**config.mk**
```make
export PLATFORM = ihp-sg13g2
export DESIGN_NAME = act_pool_stage
export DESIGN_NICKNAME = d
export VERILOG_FILES = /design/src/rtl/act_pool_stage_pkg.sv /design/src/rtl/pool_chan.sv /design/src/rtl/act_pool_stage.sv
export SDC_FILE = /design/constraint.sdc
export NUM_CORES = 2
export LEC_CHECK = 0
export BUFFER_PORTS_ARGS = -buffer_cell sg13g2_buf_4
export CORE_UTILIZATION = 56
export CTS_CLUSTER_SIZE = 4
export DETAILED_ROUTE_END_ITERATION = 12
export PLACE_DENSITY_LB_ADDON = 0.05
export SLEW_MARGIN = 20
export SYNTH_ARGS = -nofsm -noshare
export SYNTH_HDL_FRONTEND = slang
export SYNTH_HIERARCHICAL = 1
export SYNTH_SLANG_ARGS = --single-unit
export TNS_END_PERCENT = 100
```
**constraint.sdc**
```tcl
create_clock -name clk -period 6.5 [get_ports clk]
set_clock_uncertainty 0.2 [all_clocks]
set_input_delay 1.3 -clock clk [delete_from_list [all_inputs] [get_ports clk]]
set_output_delay 1.3 -clock clk [all_outputs]
set_load 0.05 [all_outputs]
```
**src/rtl/act_pool_stage_pkg.sv**
```systemverilog
// Shared types and constants for the activation + pooling stage.
// Holds the FSM encoding, pool-mode codes and the per-beat window-position record.
package act_pool_stage_pkg;

    typedef enum logic {
        ST_IDLE = 1'b0,
        ST_RUN  = 1'b1
    } state_e;

    localparam logic POOL_MAX = 1'b0;
    localparam logic POOL_AVG = 1'b1;

    // Where a pixel sits inside its pooling window, carried one stage behind the beat.
    typedef struct packed {
        logic valid;
        logic first_col;
        logic last_col;
        logic first_row;
        logic last_row;
        logic frame_end;
    } pos_t;

    function automatic int clog2_min1(input int n);
        return (n > 1) ? $clog2(n) : 1;
    endfunction

endpackage

```
**src/rtl/pool_chan.sv**
```systemverilog
// One channel of the datapath: bias + ReLU, P x P window reduction (max or sum),
// then average scaling, requant shift and saturation into the registered output.
module pool_chan
    import act_pool_stage_pkg::*;
#(
    parameter int I_BW  = 32,
    parameter int O_BW  = 16,
    parameter int LOG2P = 1,
    parameter int NW    = 4,
    parameter int WC_W  = 2,
    parameter int SH_BW = 5,
    parameter int ACC_W = I_BW + 1 + 2 * LOG2P
) (
    input  logic                clk,
    input  logic                rst,
    input  logic                i_valid,
    input  logic [I_BW-1:0]     i_pix,
    input  logic [I_BW-1:0]     i_bias,
    input  logic                i_relu_en,
    input  logic                i_s1_valid,
    input  logic                i_first_col,
    input  logic                i_last_col,
    input  logic                i_first_row,
    input  logic                i_last_row,
    input  logic [WC_W-1:0]     i_wcol,
    input  logic                i_pool_mode,
    input  logic [SH_BW-1:0]    i_shift,
    output logic [O_BW-1:0]     o_data
);

    localparam logic signed [ACC_W-1:0] SAT_MAX = {{(ACC_W-O_BW+1){1'b0}}, {(O_BW-1){1'b1}}};
    localparam logic signed [ACC_W-1:0] SAT_MIN = {{(ACC_W-O_BW+1){1'b1}}, {(O_BW-1){1'b0}}};

    logic signed [I_BW:0]    pre_q, pre_d;
    logic signed [I_BW:0]    sum;
    logic signed [ACC_W-1:0] h_acc_q, h_acc_d;
    logic signed [ACC_W-1:0] rb_q [NW];
    logic signed [ACC_W-1:0] rb_d [NW];
    logic signed [ACC_W-1:0] pix_ext, h_cmb, v_cmb, scaled, shifted;
    logic [O_BW-1:0]         data_q, data_d;

    // Max keeps the larger signed value; average keeps a running sum.
    function automatic logic signed [ACC_W-1:0] combine(
        input logic                    mode,
        input logic signed [ACC_W-1:0] a,
        input logic signed [ACC_W-1:0] b
    );
        if (mode == POOL_AVG) begin
            return a + b;
        end
        return (a > b) ? a : b;
    endfunction

    always_comb begin
        sum   = {i_pix[I_BW-1], i_pix} + {i_bias[I_BW-1], i_bias};
        pre_d = pre_q;
        if (i_valid) begin
            pre_d = (i_relu_en && sum[I_BW]) ? '0 : sum;
        end
    end

    always_comb begin
        pix_ext = ACC_W'(pre_q);
        h_cmb   = i_first_col ? pix_ext : combine(i_pool_mode, h_acc_q, pix_ext);
        v_cmb   = i_first_row ? h_cmb : combine(i_pool_mode, rb_q[i_wcol], h_cmb);
        scaled  = (i_pool_mode == POOL_AVG) ? (v_cmb >>> (2 * LOG2P)) : v_cmb;
        shifted = scaled >>> i_shift;

        h_acc_d = h_acc_q;
        rb_d    = rb_q;
        data_d  = data_q;
        if (i_s1_valid) begin
            if (!i_last_col) begin
                h_acc_d = h_cmb;
            end else if (!i_last_row) begin
                rb_d[i_wcol] = v_cmb;
            end else if (shifted > SAT_MAX) begin
                data_d = SAT_MAX[O_BW-1:0];
            end else if (shifted < SAT_MIN) begin
                data_d = SAT_MIN[O_BW-1:0];
            end else begin
                data_d = shifted[O_BW-1:0];
            end
        end
    end

    always_ff @(posedge clk or posedge rst) begin
        if (rst) begin
            pre_q   <= '0;
            h_acc_q <= '0;
            data_q  <= '0;
            for (int i = 0; i < NW; i++) begin
                rb_q[i] <= '0;
            end
        end else begin
            pre_q   <= pre_d;
            h_acc_q <= h_acc_d;
            data_q  <= data_d;
            rb_q    <= rb_d;
        end
    end

    assign o_data = data_q;

endmodule

```
**src/rtl/act_pool_stage.sv**
```systemverilog
// Raster-order activation + pooling stage: shared frame counters, config latch and
// FSM here, per-channel datapath in pool_chan. Results appear two cycles after a window closes.
module act_pool_stage
    import act_pool_stage_pkg::*;
#(
    parameter int CO      = 3,
    parameter int I_BW    = 32,
    parameter int O_BW    = 16,
    parameter int IF_SIZE = 8,
    parameter int P_SIZE  = 2,
    parameter int SH_BW   = 5
) (
    input  logic                 clk,
    input  logic                 rst,
    input  logic                 i_valid,
    input  logic [CO*I_BW-1:0]   i_data,
    input  logic [CO*I_BW-1:0]   i_bias,
    input  logic                 i_relu_en,
    input  logic                 i_pool_mode,
    input  logic [SH_BW-1:0]     i_shift,
    output logic [CO*O_BW-1:0]   o_data,
    output logic                 o_valid,
    output logic                 o_end
);

    localparam int LOG2P = $clog2(P_SIZE);
    localparam int NW    = IF_SIZE / P_SIZE;
    localparam int COL_W = clog2_min1(IF_SIZE);
    localparam int WC_W  = clog2_min1(NW);
    localparam int ACC_W = I_BW + 1 + 2 * LOG2P;
    localparam logic [COL_W-1:0] PMASK    = COL_W'(P_SIZE - 1);
    localparam logic [COL_W-1:0] LAST_IDX = COL_W'(IF_SIZE - 1);

    // There is no backpressure: every cycle with i_valid high is one accepted
    // pixel beat, and o_valid is a single-cycle pulse the consumer must take.

    state_e             state_q, state_d;
    logic [COL_W-1:0]   col_q, col_d, row_q, row_d;
    logic [CO*I_BW-1:0] bias_q, bias_d;
    logic               relu_q, relu_d, mode_q, mode_d;
    logic [SH_BW-1:0]   shift_q, shift_d;
    pos_t               s1_q, s1_d;
    logic [WC_W-1:0]    s1_wcol_q, s1_wcol_d;
    logic               o_valid_q, o_valid_d, o_end_q, o_end_d;

    logic               frame_last;
    logic               cfg_load;
    logic [CO*I_BW-1:0] bias_eff;
    logic               relu_eff;

    assign frame_last = (col_q == LAST_IDX) && (row_q == LAST_IDX);

    always_ff @(posedge clk or posedge rst) begin
        if (rst) begin
            state_q <= ST_IDLE;
        end else begin
            state_q <= state_d;
        end
    end

    always_comb begin
        state_d = state_q;
        case (state_q)
            ST_IDLE: if (i_valid) state_d = frame_last ? ST_IDLE : ST_RUN;
            ST_RUN:  if (i_valid && frame_last) state_d = ST_IDLE;
            default: state_d = ST_IDLE;
        endcase
    end

    // The first beat of a frame is processed with the live config it also latches.
    always_comb begin
        cfg_load = (state_q == ST_IDLE) && i_valid;
        bias_eff = cfg_load ? i_bias : bias_q;
        relu_eff = cfg_load ? i_relu_en : relu_q;
    end

    always_comb begin
        col_d     = col_q;
        row_d     = row_q;
        bias_d    = bias_q;
        relu_d    = relu_q;
        mode_d    = mode_q;
        shift_d   = shift_q;
        s1_d      = '0;
        s1_wcol_d = s1_wcol_q;

        if (cfg_load) begin
            bias_d  = i_bias;
            relu_d  = i_relu_en;
            mode_d  = i_pool_mode;
            shift_d = i_shift;
        end

        if (i_valid) begin
            if (col_q == LAST_IDX) begin
                col_d = '0;
                row_d = (row_q == LAST_IDX) ? '0 : row_q + COL_W'(1);
            end else begin
                col_d = col_q + COL_W'(1);
            end
            s1_d.valid     = 1'b1;
            s1_d.first_col = (col_q & PMASK) == '0;
            s1_d.last_col  = (col_q & PMASK) == PMASK;
            s1_d.first_row = (row_q & PMASK) == '0;
            s1_d.last_row  = (row_q & PMASK) == PMASK;
            s1_d.frame_end = frame_last;
            s1_wcol_d      = WC_W'(col_q >> LOG2P);
        end

        o_valid_d = s1_q.valid && s1_q.last_col && s1_q.last_row;
        o_end_d   = o_valid_d && s1_q.frame_end;
    end

    always_ff @(posedge clk or posedge rst) begin
        if (rst) begin
            col_q     <= '0;
            row_q     <= '0;
            bias_q    <= '0;
            relu_q    <= 1'b0;
            mode_q    <= POOL_MAX;
            shift_q   <= '0;
            s1_q      <= '0;
            s1_wcol_q <= '0;
            o_valid_q <= 1'b0;
            o_end_q   <= 1'b0;
        end else begin
            col_q     <= col_d;
            row_q     <= row_d;
            bias_q    <= bias_d;
            relu_q    <= relu_d;
            mode_q    <= mode_d;
            shift_q   <= shift_d;
            s1_q      <= s1_d;
            s1_wcol_q <= s1_wcol_d;
            o_valid_q <= o_valid_d;
            o_end_q   <= o_end_d;
        end
    end

    for (genvar c = 0; c < CO; c++) begin : g_chan
        pool_chan #(
            .I_BW  (I_BW),
            .O_BW  (O_BW),
            .LOG2P (LOG2P),
            .NW    (NW),
            .WC_W  (WC_W),
            .SH_BW (SH_BW),
            .ACC_W (ACC_W)
        ) u_chan (
            .clk         (clk),
            .rst         (rst),
            .i_valid     (i_valid),
            .i_pix       (i_data[c*I_BW +: I_BW]),
            .i_bias      (bias_eff[c*I_BW +: I_BW]),
            .i_relu_en   (relu_eff),
            .i_s1_valid  (s1_q.valid),
            .i_first_col (s1_q.first_col),
            .i_last_col  (s1_q.last_col),
            .i_first_row (s1_q.first_row),
            .i_last_row  (s1_q.last_row),
            .i_wcol      (s1_wcol_q),
            .i_pool_mode (mode_q),
            .i_shift     (shift_q),
            .o_data      (o_data[c*O_BW +: O_BW])
        );
    end

    assign o_valid = o_valid_q;
    assign o_end   = o_end_q;

endmodule
```
== Word-level counts from Yosys, hierarchy flattened ==
Index checks and enable logic that the tools add are counted.

* Flip-flop bits (word level): 792
* Bits of input ports: 202
* Output and inout bits: 50

* Add/sub/neg operators: 11
* Magnitude comparators: 14
* Reduce and logical (&&, ||, !) cells: 16
* Shift-type cells: 3
* Multiplexer cells: 60
* Eq/ne operators: 2
* Bitwise logic cells: 4

{| class="wikitable"
|+ Operator list
! operator !! number
|-
| 35-bit two-way mux || 31
|-
| 140-bit bitwise mux || 3
|-
| 35-bit binary-select mux with 2-bit select || 3
|-
| 35-bit by 33-bit adder with 35-bit output || 3
|-
| 35-bit adder || 3
|-
| 35-bit by 16-bit > comparator with 1-bit output, second input constant || 3
|-
| 35-bit by 33-bit > comparator with 1-bit output || 3
|-
| 35-bit > comparator || 3
|-
| 35-bit by 16-bit < comparator with 1-bit output, second input constant || 3
|-
| 35-bit by 5-bit >>> shifter with 35-bit output || 3
|-
| 34-bit two-way mux || 3
|-
| 32-bit by 32-bit adder with 33-bit output || 3
|-
| 33-bit two-way mux || 3
|-
| 16-bit two-way mux || 6
|-
| 96-bit two-way mux || 1
|-
| 35-bit demux with 2-bit select || 1
|-
| 1-bit logical AND || 10
|-
| 3-bit by 1-bit adder with 3-bit output, second input constant || 2
|-
| 3-bit equality test, second input constant || 2
|-
| 3-bit zero test || 2
|-
| 3-bit two-way mux || 2
|-
| 6-bit two-way mux || 1
|-
| 3-bit AND reduction || 2
|-
| 1-bit two-way mux || 5
|-
| 6 further kinds || 9
|}

== Depth between registers and ports, before layout ==
* Depth after elaboration: 13
* Mapped depth: 45
* Gate-level depth less buffers: 30

== Modules after synthesis ==
Netlist, hierarchy kept.

{| class="wikitable"
|+ By module, submodules not included
! module !! instances !! cells an instance !! area an instance (um^2) !! seq. area each (um^2)
|-
| pool_chan at g_chan[0].u_chan ... || 2 || 3,950 || 48,551.3 || 10,973.5
|-
| pool_chan at g_chan[2].u_chan || 1 || 3,434 || 43,572.3 || 10,973.5
|-
| act_pool_stage || 1 || 259 || 8,507.7 || 5,878.7
|}

== Least setup slack after synthesis ==
No wires, ideal clock.

* Path kind: input-to-reg
* Start point: input port i_valid
* End point: register g_chan[2].u_chan.pre_q[1]
* Slack: 0.801 ns
* Required time: 6.174 ns
* Arrival: 5.373 ns
* Stages: 39
* Library setup time: 0.126 ns
* Path through: nor2b_2 > buf_8 > buf_16 > buf_16 > mux2_1 > buf_1 > or2_1 > a21o_1 > a21oi_1 > nand3_1 > nand4_1 > buf_1 > a21oi_1 > nand4_1 > nand3_1 > a221oi_1 > nor2b_1 > nand4_1 > [... 3 more ...] > a21o_1 > buf_1 > a21o_1 > o21ai_1 > a21o_1 > buf_1 > a221oi_1 > nor3_1 > a221oi_1 > nor3_1 > a21oi_1 > o21ai_1 > a21o_1 > nand3_1 > nand2_1 > buf_1 > buf_1 > o21ai_1

* Longest elaborated chain between the ends: 5
* Elaborated cells on any way between the ends: 6
* Those cells by class: add/sub: 1; mux: 3; reduce/logical: 2

{| class="wikitable"
|+ Ends and longest elaborated chain
! item !! RTL line !! text
|-
| start: declaration || act_pool_stage.sv:15 || <nowiki>input logic i_valid,</nowiki>
|-
| 1-bit logical AND || act_pool_stage.sv:72 || <nowiki>cfg_load = (state_q == ST_IDLE) && i_valid;</nowiki>
|-
| 96-bit two-way mux || - ||
|-
| 32-bit by 32-bit adder with 33-bit output || pool_chan.sv:55 || <nowiki>sum = {i_pix[I_BW-1], i_pix} + {i_bias[I_BW-1], i_bias};</nowiki>
|-
| 1-bit logical AND || pool_chan.sv:58 || <nowiki>pre_d = (i_relu_en && sum[I_BW]) ? '0 : sum;</nowiki>
|-
| 33-bit two-way mux || pool_chan.sv:58 ||
|-
| end signal: assignment || pool_chan.sv:96 || <nowiki>pre_q <= pre_d;</nowiki>
|-
| end: declaration || pool_chan.sv:34 || <nowiki>logic signed [I_BW:0] pre_q, pre_d;</nowiki>
|}

Several ways; a longest one is shown, not always the timed one.
A chain may end at the register's enable or synchronous reset.

== Final worst setup path ==
* Start point: register g_chan[2].u_chan.h_acc_q[1]
* End point: register g_chan[2].u_chan.data_q[9]

* Longest elaborated chain between the ends: 13
* Elaborated cells on any way between the ends: 18
* Those cells by class: add/sub: 2; order compare: 4; shift: 1; mux: 11

{| class="wikitable"
|+ Ends and longest elaborated chain
! item !! RTL line !! text
|-
| start: declaration || pool_chan.sv:36 || <nowiki>logic signed [ACC_W-1:0] h_acc_q, h_acc_d;</nowiki>
|-
| start signal: assignment || pool_chan.sv:90 || <nowiki>h_acc_q <= '0;</nowiki>
|-
| start signal: assignment || pool_chan.sv:97 || <nowiki>h_acc_q <= h_acc_d;</nowiki>
|-
| 35-bit by 33-bit adder with 35-bit output or 35-bit by 33-bit > comparator with 1-bit output (tied branches) || pool_chan.sv:49, pool_chan.sv:51 ||
|-
| 35-bit two-way mux, on equally long branches || pool_chan.sv:48, pool_chan.sv:51 ||
|-
| 35-bit two-way mux (*) || pool_chan.sv:51 || <nowiki>return (a > b) ? a : b;</nowiki>
|-
| 35-bit two-way mux (*) || pool_chan.sv:64 || <nowiki>h_cmb = i_first_col ? pix_ext : combine(i_pool_mode, h_acc_q, pix_ext);</nowiki>
|-
| 35-bit adder or 35-bit > comparator (tied branches) || pool_chan.sv:49, pool_chan.sv:51 ||
|-
| 35-bit two-way mux, on equally long branches || pool_chan.sv:48, pool_chan.sv:51 ||
|-
| 35-bit two-way mux || pool_chan.sv:51 ||
|-
| 35-bit two-way mux (*) || pool_chan.sv:65 || <nowiki>v_cmb = i_first_row ? h_cmb : combine(i_pool_mode, rb_q[i_wcol], h_cmb);</nowiki>
|-
| 34-bit two-way mux || pool_chan.sv:66 || <nowiki>scaled = (i_pool_mode == POOL_AVG) ? (v_cmb >>> (2 * LOG2P)) : v_cmb;</nowiki>
|-
| 35-bit by 5-bit >>> shifter with 35-bit output (*) || pool_chan.sv:67 || <nowiki>shifted = scaled >>> i_shift;</nowiki>
|-
| 35-bit by 16-bit < comparator with 1-bit output || pool_chan.sv:79 || <nowiki>end else if (shifted < SAT_MIN) begin</nowiki>
|-
| 16-bit two-way mux || pool_chan.sv:79 ||
|-
| 16-bit two-way mux (*) || pool_chan.sv:77 || <nowiki>end else if (shifted > SAT_MAX) begin</nowiki>
|-
| end signal: assignment || pool_chan.sv:98 || <nowiki>data_q <= data_d;</nowiki>
|-
| end: declaration || pool_chan.sv:40 || <nowiki>logic [O_BW-1:0] data_q, data_d;</nowiki>
|}

Every way passes the cells marked *; elsewhere a longest branch is shown, timed or not. The select of a mux whose other input is x is not followed.

==> reports/qor.csv <==
metric,value,unit
Die W,551,um
io pins,252,
filler instances,14500,
Initial Utilization,56.3,%
DP Worst Slack,-0.266,ns
CTS tree,done,
initial antenna violation count,2,
n_diodes,0,
DR DRC count,0,
Yosys top cell area share,26.0,%
Clock Latency Late Sink,0.45,ns
final WL,415,mm
Mapped Cells,11600,
Worst setup SP type,register,
share of layout cells above drive strength 1,6.70,%
"Avg Cell Area, Syn",12.9,um2
Critical-path top delay cell,nand3_1,
FP Rows,136,
Worst EP arrival,6.33,ns
Min Hold Slack,0.0560,ns
Routed Antenna Nets,0,
endpoint of the worst-slack reg-to-reg timing path,g_chan[2].u_chan/o_data[9]$_DFFE_PP0P_,
max-fanout violation count,1,
setup violators final,0,
synth-to-layout area growth,7.76,%
Post-synth top cells,"1312 x o21ai_1, 1291 x nand2_1, 1114 x nor2_1, 1085 x buf_1, 792 x dfrbpq_1",
post-synth cell types,43,
wire per inst,34.7,um
final worst slack,0.282,ns
"Remaining Overflow, GRT",0,
most common flop cell mapped by yosys,dfrbpq_1,
# Max-Cap Violations,0,
Die Ht,551,um
Total Nets Final,12200,
endpoint class of the critical path,register,
Reg2Reg Depth,32,
GPL Wtd Cong,0.613,
WS Path Type,register to register,
failing checks,fanout limit,
crit share post-route,95.7,%
CP required,6.61,ns
final hold vios,0,
die area,304000,um2
"setup slack, reg-to-reg",0.28,ns
worst reg2reg startpoint,g_chan[2].u_chan/h_acc_q[1]$_DFFE_PP0P_,
status,"finished, violations left",
Crit Path Max Fanout,8,
Worst-path clk slew,0.02,ns
delay of the slowest critical-path stage,0.35,ns
post-synth top area cell,dfrbpq_1,
initial DRC count,7399,
hold path startpoint,s1_q[0]$_DFF_PP0_,
Final min period,6.22,ns
final core area utilization,60.7,%
hold path depth,1,
Worst-Margin Slew,0.749,ns
syn nets,11800,
Highest Clock Rate,161,MHz
Total Routing Usage GR,17.0,%
main area contributors after synthesis,"dfrbpq_1 26%, o21ai_1 8.0%, mux2_1 6.4%",
vias in the first global route,83000,
number of port buffers,251,
max-slew violations,0,
Yosys reg bits,792,
Clock Tree Buf Depth,4,
largest net degree at the start of global routing,17,
Yosys warning count,6,
detailed-route via count,87900,
"Seq/Total Area, Yosys",26.0,%
number of tap instances,0,
cts bufs inserted,247,
clk sinks,792,
H-tree depth,5,
max_slew headroom,70.1,%
first-pass GRT wire length,612,mm
Post-Syn Area,149000,um2
most frequent cell after synthesis,o21ai_1,
vias per cell,7.35,
Worst Hold Path EP,o_end$_DFF_PP0_,
core box area,265000,um2
CTS Root Cell,buf_16,
hpwl dp,339,mm
TritonRoute pass-1 iters,6,
min-delay worst type,register to register,
## flip-flops by register name, indices dropped and copies added, names as in the netlist, 2 cells and up
register	flops
g_chan.u_chan/h_acc_q	105
bias_q	96
g_chan.u_chan/pre_q	99
g_chan.u_chan/o_data	48
col_q	3
row_q	3
g_chan.u_chan/rb_q	420
shift_q	5
s1_wcol_q	2
s1_q	6
## through the flow
step / instances / area (um2) / setup TNS [ns]
final: 12000 / 161000 / 0
after global routing: 12000 / 161000 / -0.567
after CTS: 11800 / 159000 / 0
after detailed placement: 11600 / 148000 / -7.26
after global placement: 11600 / 148000 / -2.79
after floorplan: 11600 / 149000 / 0
## routing by layer
layer	GRT usage (%)	up-vias	routed length, um	share of wire, %
Metal5	0.191	-	2450	0.59
Metal4	1.56	152	35800	8.6
Metal3	28.7	4639	193000	47
Metal2	38.2	41600	183000	44
Metal1	-	41600	-	-
## worst max-delay path by stage
stage | start | endpoint | cells after the start
floorplan | i_valid | g_chan[2].u_chan/pre_q[1]$_DFFE_PP0P_ | 39
global placement | i_valid | g_chan[0].u_chan/pre_q[2]$_DFFE_PP0P_ | 32
detailed placement | i_valid | g_chan[0].u_chan/pre_q[1]$_DFFE_PP0P_ | 32
CTS | g_chan[0].u_chan/pre_q[12]$_DFFE_PP0P_ | g_chan[0].u_chan/o_data[7]$_DFFE_PP0P_ | 34
global route | g_chan[1].u_chan/pre_q[10]$_DFFE_PP0P_ | g_chan[1].u_chan/o_data[12]$_DFFE_PP0P_ | 37
finish | g_chan[2].u_chan/h_acc_q[1]$_DFFE_PP0P_ | g_chan[2].u_chan/o_data[9]$_DFFE_PP0P_ | 32
## cell usage in the layout, fill, tap and decap left out, types with 80 or more instances in the layout
master    count
xnor2_1     352
a21oi_1     686
o21ai_1    1312
nand2_1    1287
or4_1        85
mux2_1      527
a21o_1      303
nor3_1      299
buf_1      1344
nor2b_1     153
nand4_1     172
or2_1       173
inv_1       410
mux4_1      143
and3_1      102
dfrbpq_1    791
buf_16      253
and2_1      255
buf_4       285
buf_2       119
a221oi_1    320
nand2b_1    244
a22oi_1     265
xor2_1      101
nor4_1      165
or3_1        80
nand3_1     350
nor2_1     1112
## layout make-up
type / instances / area [um2] / area share (%)
clock buffers: 253 / 11500 / 7.14
inverters: 411 / 2240 / 1.39
multi-input cells: 8748 / 93000 / 57.8
flip-flops and latches: 792 / 38800 / 24.1
repair buffers: 1760 / 15300 / 9.49
## kinds of logic after synthesis
kind of cell / Yosys count / synth area share [%]
and+or+nand+nor: 4708 / 27.7
AOI/OAI and AO/OA: 2914 / 20.0
buffers and inverters: 2053 / 11.7
DFF: 792 / 26.0
muxes: 673 / 10.1
xor gates and xnor gates: 453 / 4.41
## critical path: cells and delay by family (launching register included)
kind,cells,cell delay [ns]
flops,1,0.24
buf+inv,5,0.94
compound gates,12,2.18
simple gates,11,1.77
mux,3,0.67
xor+xnor,1,0.10
## timing repair
action | 4_1_cts | 5_1_grt
setup buffers | 3 | 128
hold buffers | 0 | 0
endpoints found under the hold margin | 0 | 0
pin swaps | 1 | 71
setup endpoints to repair | 7 | 98
resized for setup | 0 | 33
Power is left out: the tool's default activity adds up to more than one toggle a clock period on the data nets, which glitch-free logic cannot reach.
